[config.mk]
export PLATFORM = asap7
export DESIGN_NAME = gold_code_rx
export DESIGN_NICKNAME = d
export VERILOG_FILES = /design/src/rtl/gold_code_rx.sv
export SDC_FILE = /design/constraint.sdc
export NUM_CORES = 1
export LEC_CHECK = 0
export BUFFER_PORTS_ARGS = -buffer_cell BUFx2_ASAP7_75t_R
export CORE_UTILIZATION = 55
export CORNER = TC
export CTS_CLUSTER_DIAMETER = 20
export DETAILED_ROUTE_END_ITERATION = 16
export PLACE_DENSITY_LB_ADDON = 0.1
export RECOVER_POWER = 100
export REMOVE_ABC_BUFFERS = 1
export SLEW_MARGIN = 20
export SYNTH_ARGS = -nofsm -noshare
export SYNTH_HDL_FRONTEND = slang
export SYNTH_SLANG_ARGS = --single-unit
[constraint.sdc]
# times in ps, capacitances in fF
create_clock -name clkin -period 315 [get_ports clkin]
set_input_delay 63 -clock clkin [delete_from_list [all_inputs] [get_ports clkin]]
set_output_delay 63 -clock clkin [all_outputs]
set_load 1 [all_outputs]
[src/rtl/gold_code_rx.sv]
// gold_code_rx
//   Receiver for the Gold-code link. For each code period it does two things:
//   it recovers the shift that the generator applied to its second m-sequence,
//   and it counts chip errors in the rest of the period by checking it against
//   the regenerated code. It then emits one AXI-Stream beat per period.
//
//   Ports
//     clkin          clock
//     rstn           asynchronous active-low reset
//     chip_i         received Gold chip, sampled when chip_vld_i=1
//     chip_vld_i     chip qualifier, at most one chip per clock
//     sof_i          period start, qualified by chip_vld_i, coincides with chip 0
//     m_axis_tvalid  result valid
//     m_axis_tready  downstream ready
//     m_axis_tdata   [7:0] shift, [13:8] error count, [14] no_match, [15] overrun
//     m_axis_tlast   always 1 (every result is a one-beat packet)
//
//   Recovery principle
//     With next = {fb, s[N-1:1]} and out = s[0], the first N outputs of an LFSR
//     are exactly the bits of its starting state. So if we XOR the first N
//     received chips with m1, we get the m2 state at chip 0 (cap). A search then
//     walks a reference m2 from INIT2 until it equals cap; the step count is
//     the shift. Meanwhile a copy of cap is advanced N steps and run alongside
//     m1 to predict chips N..L-1.
module gold_code_rx #(
    parameter int unsigned    N     = 5,        // LFSR degree, 3..8
    parameter logic [N-1:0]   POLY1 = 5'b00101, // m1 tap mask
    parameter logic [N-1:0]   POLY2 = 5'b01111, // m2 tap mask
    parameter logic [N-1:0]   INIT1 = 5'b00001, // m1 state at chip 0
    parameter logic [N-1:0]   INIT2 = 5'b00001  // m2 state at shift 0
) (
    input  logic        clkin,
    input  logic        rstn,
    input  logic        chip_i,
    input  logic        chip_vld_i,
    input  logic        sof_i,
    output logic        m_axis_tvalid,
    input  logic        m_axis_tready,
    output logic [15:0] m_axis_tdata,
    output logic        m_axis_tlast
);

    localparam int unsigned L = (1 << N) - 1;

    // Chip index c is N bits wide. Its all-ones value (== L) marks
    // "every chip of the period has been processed".
    localparam logic [N-1:0] C_CAP_END = N'(N - 1);
    localparam logic [N-1:0] C_LAST    = N'(L - 1);
    localparam logic [N-1:0] C_END     = N'(L);
    localparam logic [5:0]   ERR_MAX   = 6'd63;

    typedef enum logic [1:0] {
        IDLE,
        CAPTURE,
        TRACK
    } state_t;

    function automatic logic [N-1:0] lfsr_step(input logic [N-1:0] s,
                                               input logic [N-1:0] p);
        return {^(s & p), s[N-1:1]};
    endfunction

    function automatic logic [N-1:0] lfsr_adv_n(input logic [N-1:0] s,
                                                input logic [N-1:0] p);
        logic [N-1:0] t;
        t = s;
        for (int i = 0; i < int'(N); i++) t = lfsr_step(t, p);
        return t;
    endfunction

    state_t       state;
    logic [N-1:0] c;          // chip index within the period
    logic [N-1:0] m1;         // local m1, aligned to chip c
    logic [N-1:0] cap;        // captured m2 state at chip 0
    logic [N-1:0] pred;       // predicted m2, aligned to chip c in TRACK
    logic [N-1:0] ref_s;      // search reference m2 state
    logic [N-1:0] k;          // search step count
    logic [N-1:0] shift_r;    // latched search result
    logic         nm_r;       // latched no_match
    logic         sdone;      // search finished
    logic [5:0]   err;        // saturating chip error count

    // ------------------------------------------------------------------
    // Period control
    // ------------------------------------------------------------------
    logic sof_go;
    logic [N-1:0] cap_sof, cap_shift;

    // sof aborts and restarts from any state except the drain phase
    // (all chips processed, search still running). There the period is
    // already complete, so a stray sof is ignored like an unframed chip.
    assign sof_go    = sof_i & chip_vld_i & ~(state == TRACK && c == C_END);
    assign cap_sof   = {chip_i ^ INIT1[0], cap[N-1:1]};
    assign cap_shift = {chip_i ^ m1[0],    cap[N-1:1]};

    // ------------------------------------------------------------------
    // Search: one comparison per clock, independent of chip timing
    // ------------------------------------------------------------------
    logic         s_match, s_zero, s_fin;
    logic [N-1:0] s_shift_now;
    logic         s_nm_now;

    assign s_match = (ref_s == cap);
    assign s_zero  = (cap == '0);
    // A zero capture cannot be a valid m2 state, so it finishes at once.
    // If the last candidate (k = L-1) misses, the search ends with no match.
    assign s_fin   = sdone | s_zero | s_match | (k == C_LAST);

    always_comb begin
        s_shift_now = '0;
        s_nm_now    = 1'b0;
        if (sdone) begin
            s_shift_now = shift_r;
            s_nm_now    = nm_r;
        end else if (!s_zero && s_match) begin
            s_shift_now = k;
        end else begin
            s_nm_now    = 1'b1;
        end
    end

    // ------------------------------------------------------------------
    // Verify: chips N..L-1 against m1 ^ pred
    // ------------------------------------------------------------------
    logic       trk_chip, mism, chips_fin, finish;
    logic [5:0] err_now;

    assign trk_chip  = (state == TRACK) & chip_vld_i & ~sof_go & (c != C_END);
    assign mism      = chip_i ^ m1[0] ^ pred[0];
    assign err_now   = err + 6'((trk_chip & mism & (err != ERR_MAX)) ? 1 : 0);
    assign chips_fin = (c == C_END) | (trk_chip & (c == C_LAST));

    // The result is produced on the edge where the last chip and the search
    // have both completed, whichever order they finish in. The FSM goes back
    // to IDLE on that same edge, so an sof in the very next cycle is accepted.
    assign finish    = (state == TRACK) & ~sof_go & chips_fin & s_fin;

    always_ff @(posedge clkin or negedge rstn) begin
        if (!rstn) begin
            state   <= IDLE;
            c       <= '0;
            m1      <= '0;
            cap     <= '0;
            pred    <= '0;
            ref_s   <= '0;
            k       <= '0;
            shift_r <= '0;
            nm_r    <= 1'b0;
            sdone   <= 1'b0;
            err     <= '0;
        end else if (sof_go) begin
            // Chip 0 of a new period (also covers an abort mid-period).
            state <= CAPTURE;
            m1    <= lfsr_step(INIT1, POLY1);
            cap   <= cap_sof;
            c     <= N'(1);
            sdone <= 1'b0;
        end else begin
            case (state)
                IDLE: ;
                CAPTURE: begin
                    if (chip_vld_i) begin
                        m1  <= lfsr_step(m1, POLY1);
                        cap <= cap_shift;
                        c   <= c + 1'b1;
                        if (c == C_CAP_END) begin
                            // cap holds the m2 state at chip 0. Advance it N
                            // steps so pred lines up with chip N.
                            state <= TRACK;
                            pred  <= lfsr_adv_n(cap_shift, POLY2);
                            ref_s <= INIT2;
                            k     <= '0;
                            sdone <= 1'b0;
                            err   <= '0;
                        end
                    end
                end
                TRACK: begin
                    if (!sdone) begin
                        if (s_fin) begin
                            sdone   <= 1'b1;
                            shift_r <= s_shift_now;
                            nm_r    <= s_nm_now;
                        end else begin
                            ref_s <= lfsr_step(ref_s, POLY2);
                            k     <= k + 1'b1;
                        end
                    end
                    if (trk_chip) begin
                        m1   <= lfsr_step(m1, POLY1);
                        pred <= lfsr_step(pred, POLY2);
                        c    <= c + 1'b1;
                        err  <= err_now;
                    end
                    if (finish) state <= IDLE;
                end
                default: state <= IDLE;
            endcase
        end
    end

    // ------------------------------------------------------------------
    // AXI-Stream output register
    // ------------------------------------------------------------------
    logic [15:0] res;
    assign res = {1'b0, s_nm_now, err_now, 8'(s_shift_now)};

    always_ff @(posedge clkin or negedge rstn) begin
        if (!rstn) begin
            m_axis_tvalid <= 1'b0;
            m_axis_tdata  <= '0;
        end else if (finish) begin
            if (!m_axis_tvalid || m_axis_tready) begin
                // The slot is free, or it is emptying this cycle: take the new result.
                m_axis_tvalid <= 1'b1;
                m_axis_tdata  <= res;
            end else begin
                // Downstream is stalled: drop the new result and flag it.
                m_axis_tdata[15] <= 1'b1;
            end
        end else if (m_axis_tvalid && m_axis_tready) begin
            m_axis_tvalid    <= 1'b0;
            m_axis_tdata[15] <= 1'b0;
        end
    end

    assign m_axis_tlast = 1'b1;

endmodule

* Word-level counts from Yosys, hierarchy flattened
Index checks and enable logic that the tools add are counted.
Storage, ports and cells: register bits after elaboration 59, latch bits 0, RAM bits 0, ROM bits 0, input port bits 6, logic and storage cells 138, memories kept 0
Cells by class: $add $sub $neg 3, $mul 0, div/mod/pow operators 0, order comparisons 0, equality and inequality tests 20, shift-type cells 0, multiplexer cells 50, bitwise operators 21, reduce and logical (&&, ||, !) cells 30
Operator list (count):
- 2-to-1 mux 5 bit | 22
- case mux 5 bit (2 select lines) | 5
- parity 5 bit | 8
- 2-to-1 mux 6 bit | 3
- == test 5 bit, second input constant | 3
- 2-to-1 mux 1 bit | 13
- != test 2 bit, second input constant | 6
- != test 3 bit, second input constant | 4
- case mux 6 bit (2 select lines) | 1
- bitwise AND 1 bit | 11
- adder 5 x 1 -> 5 bit, second input constant | 2
- 2-to-1 mux 2 bit | 4
- AND reduction 4 bit | 2
- nonzero test 2 bit | 4
- adder 6 x 1 -> 6 bit | 1
- != test 6 bit, second input constant | 1
- case mux 2 bit (3 select lines) | 1
- AND reduction 2 bit | 3
- AND reduction 3 bit | 2
- AND reduction 6 bit | 1
- == test 5 x 3 -> 1 bit, second input constant | 1
- == test 5 bit | 1
- logical NOT 5 bit | 1
- != test 5 bit, second input constant | 1
- 13 further kinds | 23

* Longest topological paths before layout
Gate-level depths: netlist (run 1).
depth in word-level cells 14, mapped depth 9, depth with buffers taken out 6

* Worst setup path before layout (run 1)
Ideal clock, no wire load.
path kind register -> register, start point reg c[0], end point reg ref_s[0], setup time 28.6 ps, data arrival time 319.4 ps, required time 286.4 ps, setup slack -33.0 ps, stages on the path, launching flop included 9, path buffers 2, clock period less this slack 348.0 ps, cell sequence DFFASRHQNx1 -> OR5x1 -> BUFx6f -> AO211x2 -> OR5x1 -> BUFx6f -> NAND2x1 -> INVx1 -> AOI22x1
On the way: cells in the longest elaborated chain, start to end 6, elaborated cells between the ends (all ways) 8
Ends and longest elaborated chain:
- start: declaration | RTL line 72 | logic [N-1:0] c;
- start signal: assignment | RTL line 165 | c <= c + 1'b1;
- start signal: assignment | RTL line 192 | c <= c + 1'b1;
- == test 5 bit | RTL line 92 | assign sof_go = sof_i & chip_vld_i & ~(state == TRACK && c == C_END);
- logical AND 1 bit | RTL line 92
- inverter 1 bit | RTL line 92
- bitwise AND 1 bit | RTL line 92
- inverter 1 bit (no line)
- AND reduction 6 bit (no line) (*)
- end signal: assignment | RTL line 185 | ref_s <= lfsr_step(ref_s, POLY2);
- end: declaration | RTL line 76 | logic [N-1:0] ref_s;
Every way passes the cells marked *; elsewhere a longest branch is shown, timed or not. A chain may end at the register's enable or synchronous reset.

* Final worst setup path (run 1)
start point reg cap[1], end point reg m_axis_tdata[3]
On the way: cells in the longest elaborated chain, start to end 6, elaborated cells between the ends (all ways) 11
Ends and longest elaborated chain:
- start: declaration | RTL line 74 | logic [N-1:0] cap;
- start signal: assignment | RTL line 155 | cap <= cap_sof;
- start signal: assignment | RTL line 164 | cap <= cap_shift;
- logical NOT 5 bit | RTL line 104 | assign s_zero = (cap == '0);
- OR 1 bit (3 in series) | RTL line 107 | assign s_fin = sdone | s_zero | s_match | (k == C_LAST);
- bitwise AND 1 bit | RTL line 136 | assign finish = (state == TRACK) & ~sof_go & chips_fin & s_fin;
- AND reduction 2 bit (no line)
- end signal: assignment | RTL line 216 | m_axis_tdata <= res;
- end: declaration | RTL line 39 | output logic [15:0] m_axis_tdata,
Several ways; a longest one is shown, not always the timed one.

==> impl_metrics.json, run 1 <==
{
  "rsz0062_at_grt": "yes",
  "die-area_um2": 135.4,
  "stdcell_count": 526,
  "drt_iter0_drc": 76,
  "num_antenna_cells": 0,
  "dr_wl_m3_um": 399,
  "synth_ff_type": "DFFASRHQNx1",
  "startpoint_type": "register",
  "worst_ep_required_time_ps": 360,
  "async_flop_share_pct": 100.0,
  "critPathArrivalTime_ps": 360,
  "ioPinCount": 24,
  "io_buffers": 19,
  "period_share_pct": 100.2,
  "syn2layout_area_growth_pct": 19.70,
  "end_kind": "register",
  "clock_skew_ps": 6.131,
  "critPathMaxFanout": 12,
  "synthTopCellsByArea": "DFFASRHQNx1, XNOR2x2, NAND2x1",
  "violations": "setup timing",
  "grt_max_degree": 37,
  "start_util_pct": 56.53,
  "critical_path_class": "register to register",
  "synth_cell_types": 35,
  "grt_pass1_vias": 2997,
  "h-tree-depth": 3,
  "die_y_um": 11.64,
  "routed-wl-m4_um": 67,
  "maxSlewViolCount": 0,
  "syn_avg_cell_area_um2": 0.1506,
  "setup_tns_ps": -0.9736,
  "slew_headroom_pct": 49.79,
  "clk_pin_slew_ps": 32,
  "cap_violations": 0,
  "nets": 457,
  "rows": 35,
  "synth_top_area_share_pct": 43.80,
  "post-route-cell-area_um2": 61.12,
  "p_clk_share_pct": 19.9,
  "fin_ws_ps": -0.5908,
  "hold_buffers": 0,
  "clock_latency_ps": 63,
  "synth_area_um2": 51.06,
  "routedWlPerCell_um": 1.561,
  "p_int_mw": 0.5584,
  "numCtsBuffers": 9,
  "max_freq_mhz": 3169,
  "ys_warn_count": 1,
  "numClockSinks": 59,
  "dr.pass1.iters": 4,
  "netSwitchingPower_mw": 0.2817,
  "power_density_nw_per_um2": 13750,
  "cts_tree": "done",
  "vias": 3287,
  "layout-drive-gt1-share_pct": 36.84,
  "finalSetupViolCount": 2,
  "globalRoute.totalOverflow": 0,
  "routed_wl_um": 821,
  "grt_use_total_pct": 7.920,
  "grt_pass1_wl_um": 1402,
  "yosys_register_bits": 59,
  "seqPwrFrac_pct": 34.6,
  "final_util_pct": 67.67,
  "whs_ps": 7.407,
  "clockBufferDepth": 2,
  "hold_violations": 0,
  "yosys.area.top_type": "DFFASRHQNx1",
  "synth_seq_area_share_pct": 43.80,
  "hold_class": "input pin to async pin",
  "die_w_um": 11.64,
  "swShare_pct": 33.53,
  "ant_nets": 0,
  "leakage_nw": 48.92,
  "core_um2": 90.32,
  "globalplace.congestion": 0.5363,
  "cts.root.buffer_cell": "BUFx2",
  "outcome": "finished, violations left",
  "drcViolationCount": 0,
  "period_needed_ps": 315.6,
  "tightest_slew_ps": 160.7,
  "dp_cells": 501,
  "hpwl_um": 619.8,
  "netlist_instances": 339,
  "ir_drop_v": 0.003352,
  "wl_m2_um": 336,
  "pwr-share-comb_pct": 45.4,
  "dp_slack_ps": 2.463,
  "via_per_inst": 6.249,
  "place_area_um2": 58.66,
  "p_total_mw": 0.8402
}
## layer usage
metal | global-route usage [%] | part of all wire, % | up-vias
M7 | 0 | 0 | -
M2 | 19.58 | 41 | 1814
M6 | 0 | 0 | 0
M1 | - | - | 1301
M4 | 2.453 | 8.2 | 19
M5 | 2.173 | 2.2 | 0
M3 | 14.89 | 49 | 153
## sequential cells by signal (all words and copies together), names as in the netlist, 2 cells and up
name and cells:
m_axis_tdata 13, err 6, c 5, cap 5, k 5, m1 5
pred 5, ref_s 5, shift_r 5, state 2
## kinds of logic after synthesis
kind of cell | synth area share, %
buf+inv | 7.510
xor+xnor | 10.08
simple gates | 16.90
other cells | 0.1713
compound gates | 21.53
flops | 43.80
## power groups by stage
stage,registers [mW],logic (mW),clock network (mW)
floorplan,0.320,0.262,0
global placement,0.298,0.370,0
detailed placement,0.299,0.371,0
CTS,0.292,0.372,0.169
global route,0.295,0.398,0.177
finish,0.291,0.382,0.167
## Yosys cell counts, types with 6 or more instances
cell and number:
OR3x1 18, NAND2x1 29, DFFASRHQNx1 59, XNOR2x2 23, BUFx2 19, OA211x2 6
OAI21x1 17, AND2x2 13, AO21x1 13, AND3x1 6, AOI21x1 19, INVx1 32
XOR2x2 8, OAI22x1 8, OA21x2 24
## repair_timing
action	4_1_cts	5_1_grt
resized for setup	0	2
setup buffers	1	8
pin swaps	1	3
setup endpoints to repair	1	20
## critical path, cell delays in order, from the launching register on
cell and delay [ps]:
DFFASRHQNx1 77, XOR2x2 33, OR5x1 50, AND4x2 25
OR4x1 45, BUFx6f 29, NAND2x1 14, OA21x2 23
## cell type report
class | instances | area, µm²
clock buffer | 14 | 1.516
tie | 63 | 2.756
clock inverter | 2 | 0.1604
sequential | 59 | 22.37
tap | 70 | 2.041
timing repair buffer | 67 | 6.094
fill | 473 | 29.20
multi-input combinational | 219 | 24.79
inverter | 32 | 1.400
## cell usage in the layout (no fill, tap or decap), drive strengths merged
| cell type | count |
|---|---|
| AND2 | 13 |
| AND3 | 9 |
| AND4 | 3 |
| AND5 | 3 |
| AO21 | 13 |
| AO211 | 1 |
| AO32 | 4 |
| AOI21 | 19 |
| AOI211 | 2 |
| AOI22 | 2 |
| BUF | 81 |
| DFFASRHQN | 59 |
| INV | 34 |
| NAND2 | 29 |
| NAND3 | 1 |
| NOR2 | 4 |
| NOR3 | 2 |
| OA21 | 24 |
| OA211 | 6 |
| OAI21 | 17 |
| OAI22 | 8 |
| OR2 | 3 |
| OR3 | 18 |
| OR4 | 3 |
| OR5 | 3 |
| TIEHI | 60 |
| TIELO | 3 |
| XNOR2 | 24 |
| XOR2 | 8 |
## path summary, 6_finish.rpt
| kind | from | to | slack (ps) | cells past startpoint |
|---|---|---|---|---|
| max in group asynchronous | rstn | m_axis_tdata[3]$_DFFE_PN0P_ | 177 | 2 |
| min in group clkin | m_axis_tready | m_axis_tvalid$_DFFE_PN0P_ | 13 | 2 |
| hold reg to reg | m1[1]$_DFFE_PN0P_ | m1[1]$_DFFE_PN0P_ | 54 | 1 |
| hold / removal | rstn | m1[3]$_DFFE_PN0P_ | 7 | 1 |
| setup / recovery | cap[1]$_DFFE_PN0P_ | m_axis_tdata[3]$_DFFE_PN0P_ | -0.6 | 7 |
| setup reg to reg | cap[1]$_DFFE_PN0P_ | m_axis_tdata[3]$_DFFE_PN0P_ | -0.6 | 7 |
Power figures use the tool's default switching activity.
==> run 2: changes to the inputs <==
--- a/config.mk
+++ b/config.mk
@@ -12,7 +12,6 @@
 export DETAILED_ROUTE_END_ITERATION = 16
 export PLACE_DENSITY_LB_ADDON = 0.1
 export RECOVER_POWER = 100
-export REMOVE_ABC_BUFFERS = 1
 export SLEW_MARGIN = 20
 export SYNTH_ARGS = -nofsm -noshare
 export SYNTH_HDL_FRONTEND = slang
==> impl_metrics.json, run 2 (synthesized netlist as in run 1, its figures left out) <==
{
  "h-tree-depth": 3,
  "cap_violations": 0,
  "pwr-share-comb_pct": 45.0,
  "hold_class": "input pin to register",
  "globalRoute.totalOverflow": 0,
  "p_int_mw": 0.5397,
  "cts_tree": "done",
  "via_per_inst": 6.259,
  "die-area_um2": 135.4,
  "io_buffers": 19,
  "worst-path-buf-inv": 1,
  "top_regs": "m_axis_tdata x13, err x6",
  "critPathArrivalTime_ps": 358,
  "hold_violations": 0,
  "finalSetupViolCount": 2,
  "crit_slowest_cell": "DFFASRHQNx1",
  "stdcell_count": 525,
  "final_common_cell": "TIEHIx1",
  "drt_iter0_drc": 44,
  "leakage_nw": 47.72,
  "violations": "setup timing",
  "dr.pass1.iters": 4,
  "num_antenna_cells": 0,
  "period_needed_ps": 316.1,
  "slew_headroom_pct": 17.00,
  "die_y_um": 11.64,
  "mostFrequentLayoutCells": "TIEHIx1, DFFASRHQNx1, BUFx3",
  "ant_nets": 0,
  "grt_pass1_vias": 3108,
  "start_util_pct": 56.53,
  "clockBufferDepth": 2,
  "power_density_nw_per_um2": 13510,
  "die_w_um": 11.64,
  "fillers": 489,
  "multi_input_area_um2": 24.76,
  "layout.area.seq_um2": 22.37,
  "globalplace.congestion": 0.5463,
  "layout-drive-gt1-share_pct": 36.48,
  "core_um2": 90.32,
  "startpoint_type": "register",
  "ir_drop_v": 0.003829,
  "largest_reg_flops": 13,
  "top_register": "m_axis_tdata",
  "rows": 35,
  "fin_ws_ps": -1.066,
  "dr_wl_m3_um": 407,
  "routed_wl_um": 818,
  "vias": 3286,
  "tightest_slew_ps": 265.6,
  "grt_use_total_pct": 7.893,
  "routedWlPerCell_um": 1.558,
  "post-route-cell-area_um2": 60.57,
  "hold_buffers": 0,
  "clk_pin_slew_ps": 32,
  "crit_chain": "OR5x1, BUFx2, AND2x2, AND4x1, AND3x2, XNOR2x2, OAI21x1",
  "max_freq_mhz": 3164,
  "drcViolationCount": 0,
  "period_share_pct": 100.3,
  "numCtsBuffers": 9,
  "dp_cells": 502,
  "crit_family": "simple AND/OR/NAND/NOR gates",
  "nets": 456,
  "final_util_pct": 67.05,
  "critPathMaxFanout": 6,
  "hpwl_um": 616.6,
  "place_area_um2": 58.57,
  "numClockSinks": 59,
  "netSwitchingPower_mw": 0.2785,
  "p_clk_share_pct": 19.5,
  "rsz0062_at_grt": "yes",
  "wl_m2_um": 329,
  "seqPwrFrac_pct": 35.5,
  "clock_latency_ps": 62,
  "clock_skew_ps": 6.126,
  "grt_pass1_wl_um": 1410,
  "maxSlewViolCount": 0,
  "worst_ep_required_time_ps": 357,
  "syn2layout_area_growth_pct": 18.62,
  "swShare_pct": 34.04,
  "routed-wl-m4_um": 63,
  "grt_max_degree": 60,
  "cp_slowest_stage_delay_ps": 66,
  "outcome": "finished, violations left",
  "cts.root.buffer_cell": "BUFx2",
  "ioPinCount": 24,
  "critical_path_class": "register to register",
  "end_kind": "register"
}
[run 2: cell type report]
cell class | instances | share of cell area, %
tap | 70 | 3.370
inverter | 32 | 2.407
timing repair buffer | 66 | 9.220
multi-input combinational | 219 | 40.88
clock buffer | 13 | 2.287
clock inverter | 3 | 0.3611
tie | 63 | 4.550
sequential | 59 | 36.93
[run 2: path summary, 6_finish.rpt]
kind	endpoint	slack, ps	cells past startpoint	start
worst min-delay path	m_axis_tvalid$_DFFE_PN0P_	10	2	m_axis_tready
min in group asynchronous	m1[4]$_DFFE_PN0P_	62	2	rstn
worst min register to register	m1[1]$_DFFE_PN0P_	53	1	m1[1]$_DFFE_PN0P_
max in group asynchronous	pred[3]$_DFFE_PN0P_	191	2	rstn
worst max-delay path	m_axis_tdata[10]$_DFFE_PN0P_	-1	7	c[0]$_DFFE_PN0P_
worst max register to register	m_axis_tdata[10]$_DFFE_PN0P_	-1	7	c[0]$_DFFE_PN0P_
[run 2: stage by stage]
step,hold WS (ps),power [mW],worst slack [ps],TNS (ps)
floorplan,41.84,0.6034,-24.95,-205.6
global placement,55.07,0.6598,8.292,0
detailed placement,55.47,0.6630,2.721,0
CTS,8.379,0.8225,0.2307,0
global route,5.164,0.8504,-9.614,-92.33
finish,10.36,0.8183,-1.066,-1.099
[run 2: timing repair]
action / in CTS / in global routing
gates resized for setup: 0 / 1
endpoints found under the setup margin: 6 / 21
setup buffers: 2 / 5
pin swaps: 2 / 2
[run 2: layer usage]
metal | part of all wire (%) | GRT usage, % | vias up
M1 | - | - | 1300
M2 | 40 | 18.75 | 1847
M3 | 50 | 15.70 | 123
M4 | 7.7 | 1.892 | 16
M5 | 2.1 | 2.388 | 0
M6 | 0 | 0 | 0
M7 | 0 | 0 | -
[run 2: power by group through the flow]
stage	combinational [mW]	sequential [mW]	clock, mW
after detailed placement	0.366	0.297	0
after global routing	0.386	0.294	0.170
final	0.368	0.290	0.160
after floorplan	0.310	0.294	0
after global placement	0.364	0.296	0
after CTS	0.370	0.290	0.163
[run 2: worst register-to-register path: cells and delay by family (launching register included)]
kind	cells	stage delay (ps)
AND/OR/NAND/NOR	4	151
buffers and inverters	1	26
XOR/XNOR	1	40
flip-flops	1	66
AO/OA/AOI/OAI	1	12
==> run 3: changes to the inputs <==
--- a/config.mk
+++ b/config.mk
@@ -5,6 +5,7 @@
 export SDC_FILE = /design/constraint.sdc
 export NUM_CORES = 1
 export LEC_CHECK = 0
+export ABC_AREA = 1
 export BUFFER_PORTS_ARGS = -buffer_cell BUFx2_ASAP7_75t_R
 export CORE_UTILIZATION = 55
 export CORNER = TC
==> impl_metrics.json, run 3 <==
{
  "critical_path_class": "register to register",
  "ir_drop_v": 0.004774,
  "via_per_inst": 6.054,
  "seqPwrFrac_pct": 35.0,
  "die-area_um2": 135.4,
  "pwr-share-comb_pct": 48.5,
  "clock_latency_ps": 63,
  "ant_nets": 0,
  "synth_cell_types": 31,
  "outcome": "completed",
  "netlist_instances": 362,
  "async_flop_share_pct": 100.0,
  "fillers": 487,
  "rows": 35,
  "cts.root.buffer_cell": "BUFx2",
  "dp_slack_ps": 3.023,
  "period_share_pct": 97.19,
  "yosys_register_bits": 59,
  "routed-wl-m4_um": 74,
  "mostFrequentLayoutCells": "TIEHIx1, DFFASRHQNx1, INVx1",
  "worst_ep_required_time_ps": 361,
  "grt_max_degree": 39,
  "numClockSinks": 59,
  "end_kind": "register",
  "dr.pass1.iters": 2,
  "r2r_slack_ps": 9,
  "fin_ws_ps": 8.857,
  "synth_seq_area_share_pct": 43.80,
  "netSwitchingPower_mw": 0.3566,
  "period_needed_ps": 306.1,
  "top_layer_used": "M5",
  "hpwl_um": 650.9,
  "grt_pass1_vias": 3219,
  "numCtsBuffers": 9,
  "place_area_um2": 59.85,
  "hold_violations": 0,
  "io_buffers": 19,
  "maxSlewViolCount": 0,
  "post-route-cell-area_um2": 61.82,
  "globalplace.congestion": 0.5166,
  "wl_m2_um": 316,
  "top_register": "m_axis_tdata",
  "tightest_slew_ps": 166.8,
  "leakage_nw": 47.34,
  "power_density_nw_per_um2": 15430,
  "yosys.area_share.simple_pct": 21.05,
  "h-tree-depth": 3,
  "dr_wl_m3_um": 426,
  "max_freq_mhz": 3266,
  "p_int_mw": 0.5970,
  "synth-xor-area-share_pct": 6.910,
  "critPathArrivalTime_ps": 352,
  "critPathMaxFanout": 10,
  "synth.most_common_cell": "DFFASRHQNx1",
  "synthTopCellsByArea": "DFFASRHQNx1, OAI21x1, NAND2x1",
  "start_util_pct": 56.53,
  "synth_top_area_share_pct": 43.80,
  "startpoint_type": "register",
  "rsz0062_at_grt": "yes",
  "grt_use_total_pct": 8.049,
  "syn2layout_area_growth_pct": 21.07,
  "vias": 3378,
  "hold_class": "input pin to async pin",
  "layout-drive-gt1-share_pct": 27.87,
  "syn_avg_cell_area_um2": 0.1410,
  "drt_iter0_drc": 57,
  "num_antenna_cells": 0,
  "clk_pin_slew_ps": 32,
  "ioPinCount": 24,
  "ys_warn_count": 1,
  "final_common_cell": "TIEHIx1",
  "clock_skew_ps": 6.490,
  "die_w_um": 11.64,
  "synth_comb_area_leader": "simple AND/OR/NAND/NOR gates",
  "synth_area_um2": 51.06,
  "slew_headroom_pct": 47.87,
  "p_clk_share_pct": 16.5,
  "finalSetupViolCount": 0,
  "core_um2": 90.32,
  "drcViolationCount": 0,
  "largest_reg_flops": 13,
  "globalRoute.totalOverflow": 0,
  "routed_wl_um": 835,
  "top_regs": "m_axis_tdata x13, err x6",
  "routedWlPerCell_um": 1.496,
  "die_y_um": 11.64,
  "synth_compound_area_share_pct": 20.87,
  "nets": 489,
  "synth_fa_ha_area_share_pct": 0,
  "clockBufferDepth": 2,
  "swShare_pct": 37.40,
  "yosys.area.top_type": "DFFASRHQNx1",
  "hold_buffers": 0,
  "synthTopCellsByCount": "DFFASRHQNx1, INVx1, NAND2x1, OAI21x1, AO21x1",
  "synth_ff_type": "DFFASRHQNx1",
  "cap_violations": 0,
  "cts_tree": "done",
  "grt_pass1_wl_um": 1428
}
## run 3: routing by layer
| layer | vias to the layer above | track usage (%) |
|---|---|---|
| M4 | 17 | 2.483 |
| M3 | 152 | 16.66 |
| M2 | 1867 | 18.08 |
| M1 | 1342 | - |
| M5 | 0 | 2.143 |
| M6 | 0 | 0 |
| M7 | - | 0 |
## run 3: cell type report
type	instances	area [µm²]	share of cell area (%)
clock buffer	13	1.356	2.193
inverter	55	2.552	4.127
timing repair buffer	63	5.409	8.750
tie	63	2.756	4.458
multi-input combinational	232	25.11	40.61
clock inverter	3	0.2333	0.3774
tap	70	2.041	3.302
sequential	59	22.37	36.18
## run 3: final timing paths
kind	from	end	cells after the start
max in group asynchronous	rstn	shift_r[4]$_DFFE_PN0P_	2
worst max register to register	c[0]$_DFFE_PN0P_	m_axis_tdata[1]$_DFFE_PN0P_	11
worst max-delay path	c[0]$_DFFE_PN0P_	m_axis_tdata[1]$_DFFE_PN0P_	11
worst min register to register	m1[1]$_DFFE_PN0P_	m1[1]$_DFFE_PN0P_	1
min in group clkin	m_axis_tready	m_axis_tdata[15]$_DFFE_PN0P_	3
worst min-delay path	rstn	m1[1]$_DFFE_PN0P_	1
## run 3: worst max-delay path, stage by stage (launching register included)
cell,delay (ps)
DFFASRHQNx1,76
NOR2x2,23
NAND2x2,14
NOR2x2,17
OAI21x1,22
INVx3,13
OAI21x1,21
NOR2x2,21
NAND2x2,15
BUFx4f,27
NAND2x1,14
OA21x2,23
## run 3: cells by family (layout without fill, tap and decap cells)
kind of cell	count (synthesis)	in the layout
xor gates and xnor gates	22	22
AOI/OAI and AO/OA	99	99
other	2	63
and+or+nand+nor	111	111
DFF	59	59
buffers and inverters	69	134
## run 3: metrics by stage
| stage | utilization [%] | cells | hold WS [ps] | TNS (ps) | power (mW) |
|---|---|---|---|---|---|
| 3_3_place_gp | 66.26 | 537 | 55.67 | 0 | 0.7960 |
| 5_1_grt | 68.44 | 558 | 3.542 | -16.52 | 0.9892 |
| 2_1_floorplan | - | 423 | 41.84 | -466.4 | 0.7131 |
| 4_1_cts | 68.09 | 553 | 6.438 | 0 | 0.9566 |
| 3_5_place_dp | 66.26 | 537 | 56.91 | 0 | 0.8030 |
| 6_report | 68.44 | 558 | 5.794 | 0 | 0.9536 |
## run 3: power by group through the flow
stage,Sequential (mW),Clock [mW],Combinational [mW]
after global routing,0.339,0.167,0.484
after floorplan,0.347,0,0.367
after CTS,0.335,0.159,0.463
final,0.334,0.157,0.462
after global placement,0.340,0,0.456
after detailed placement,0.341,0,0.462
## run 3: repair_timing
item,in CTS,in global routing
gates resized for setup,1,2
setup endpoints to repair,5,11
pin swaps,1,3
hold endpoints to repair,0,0
setup buffers,0,5
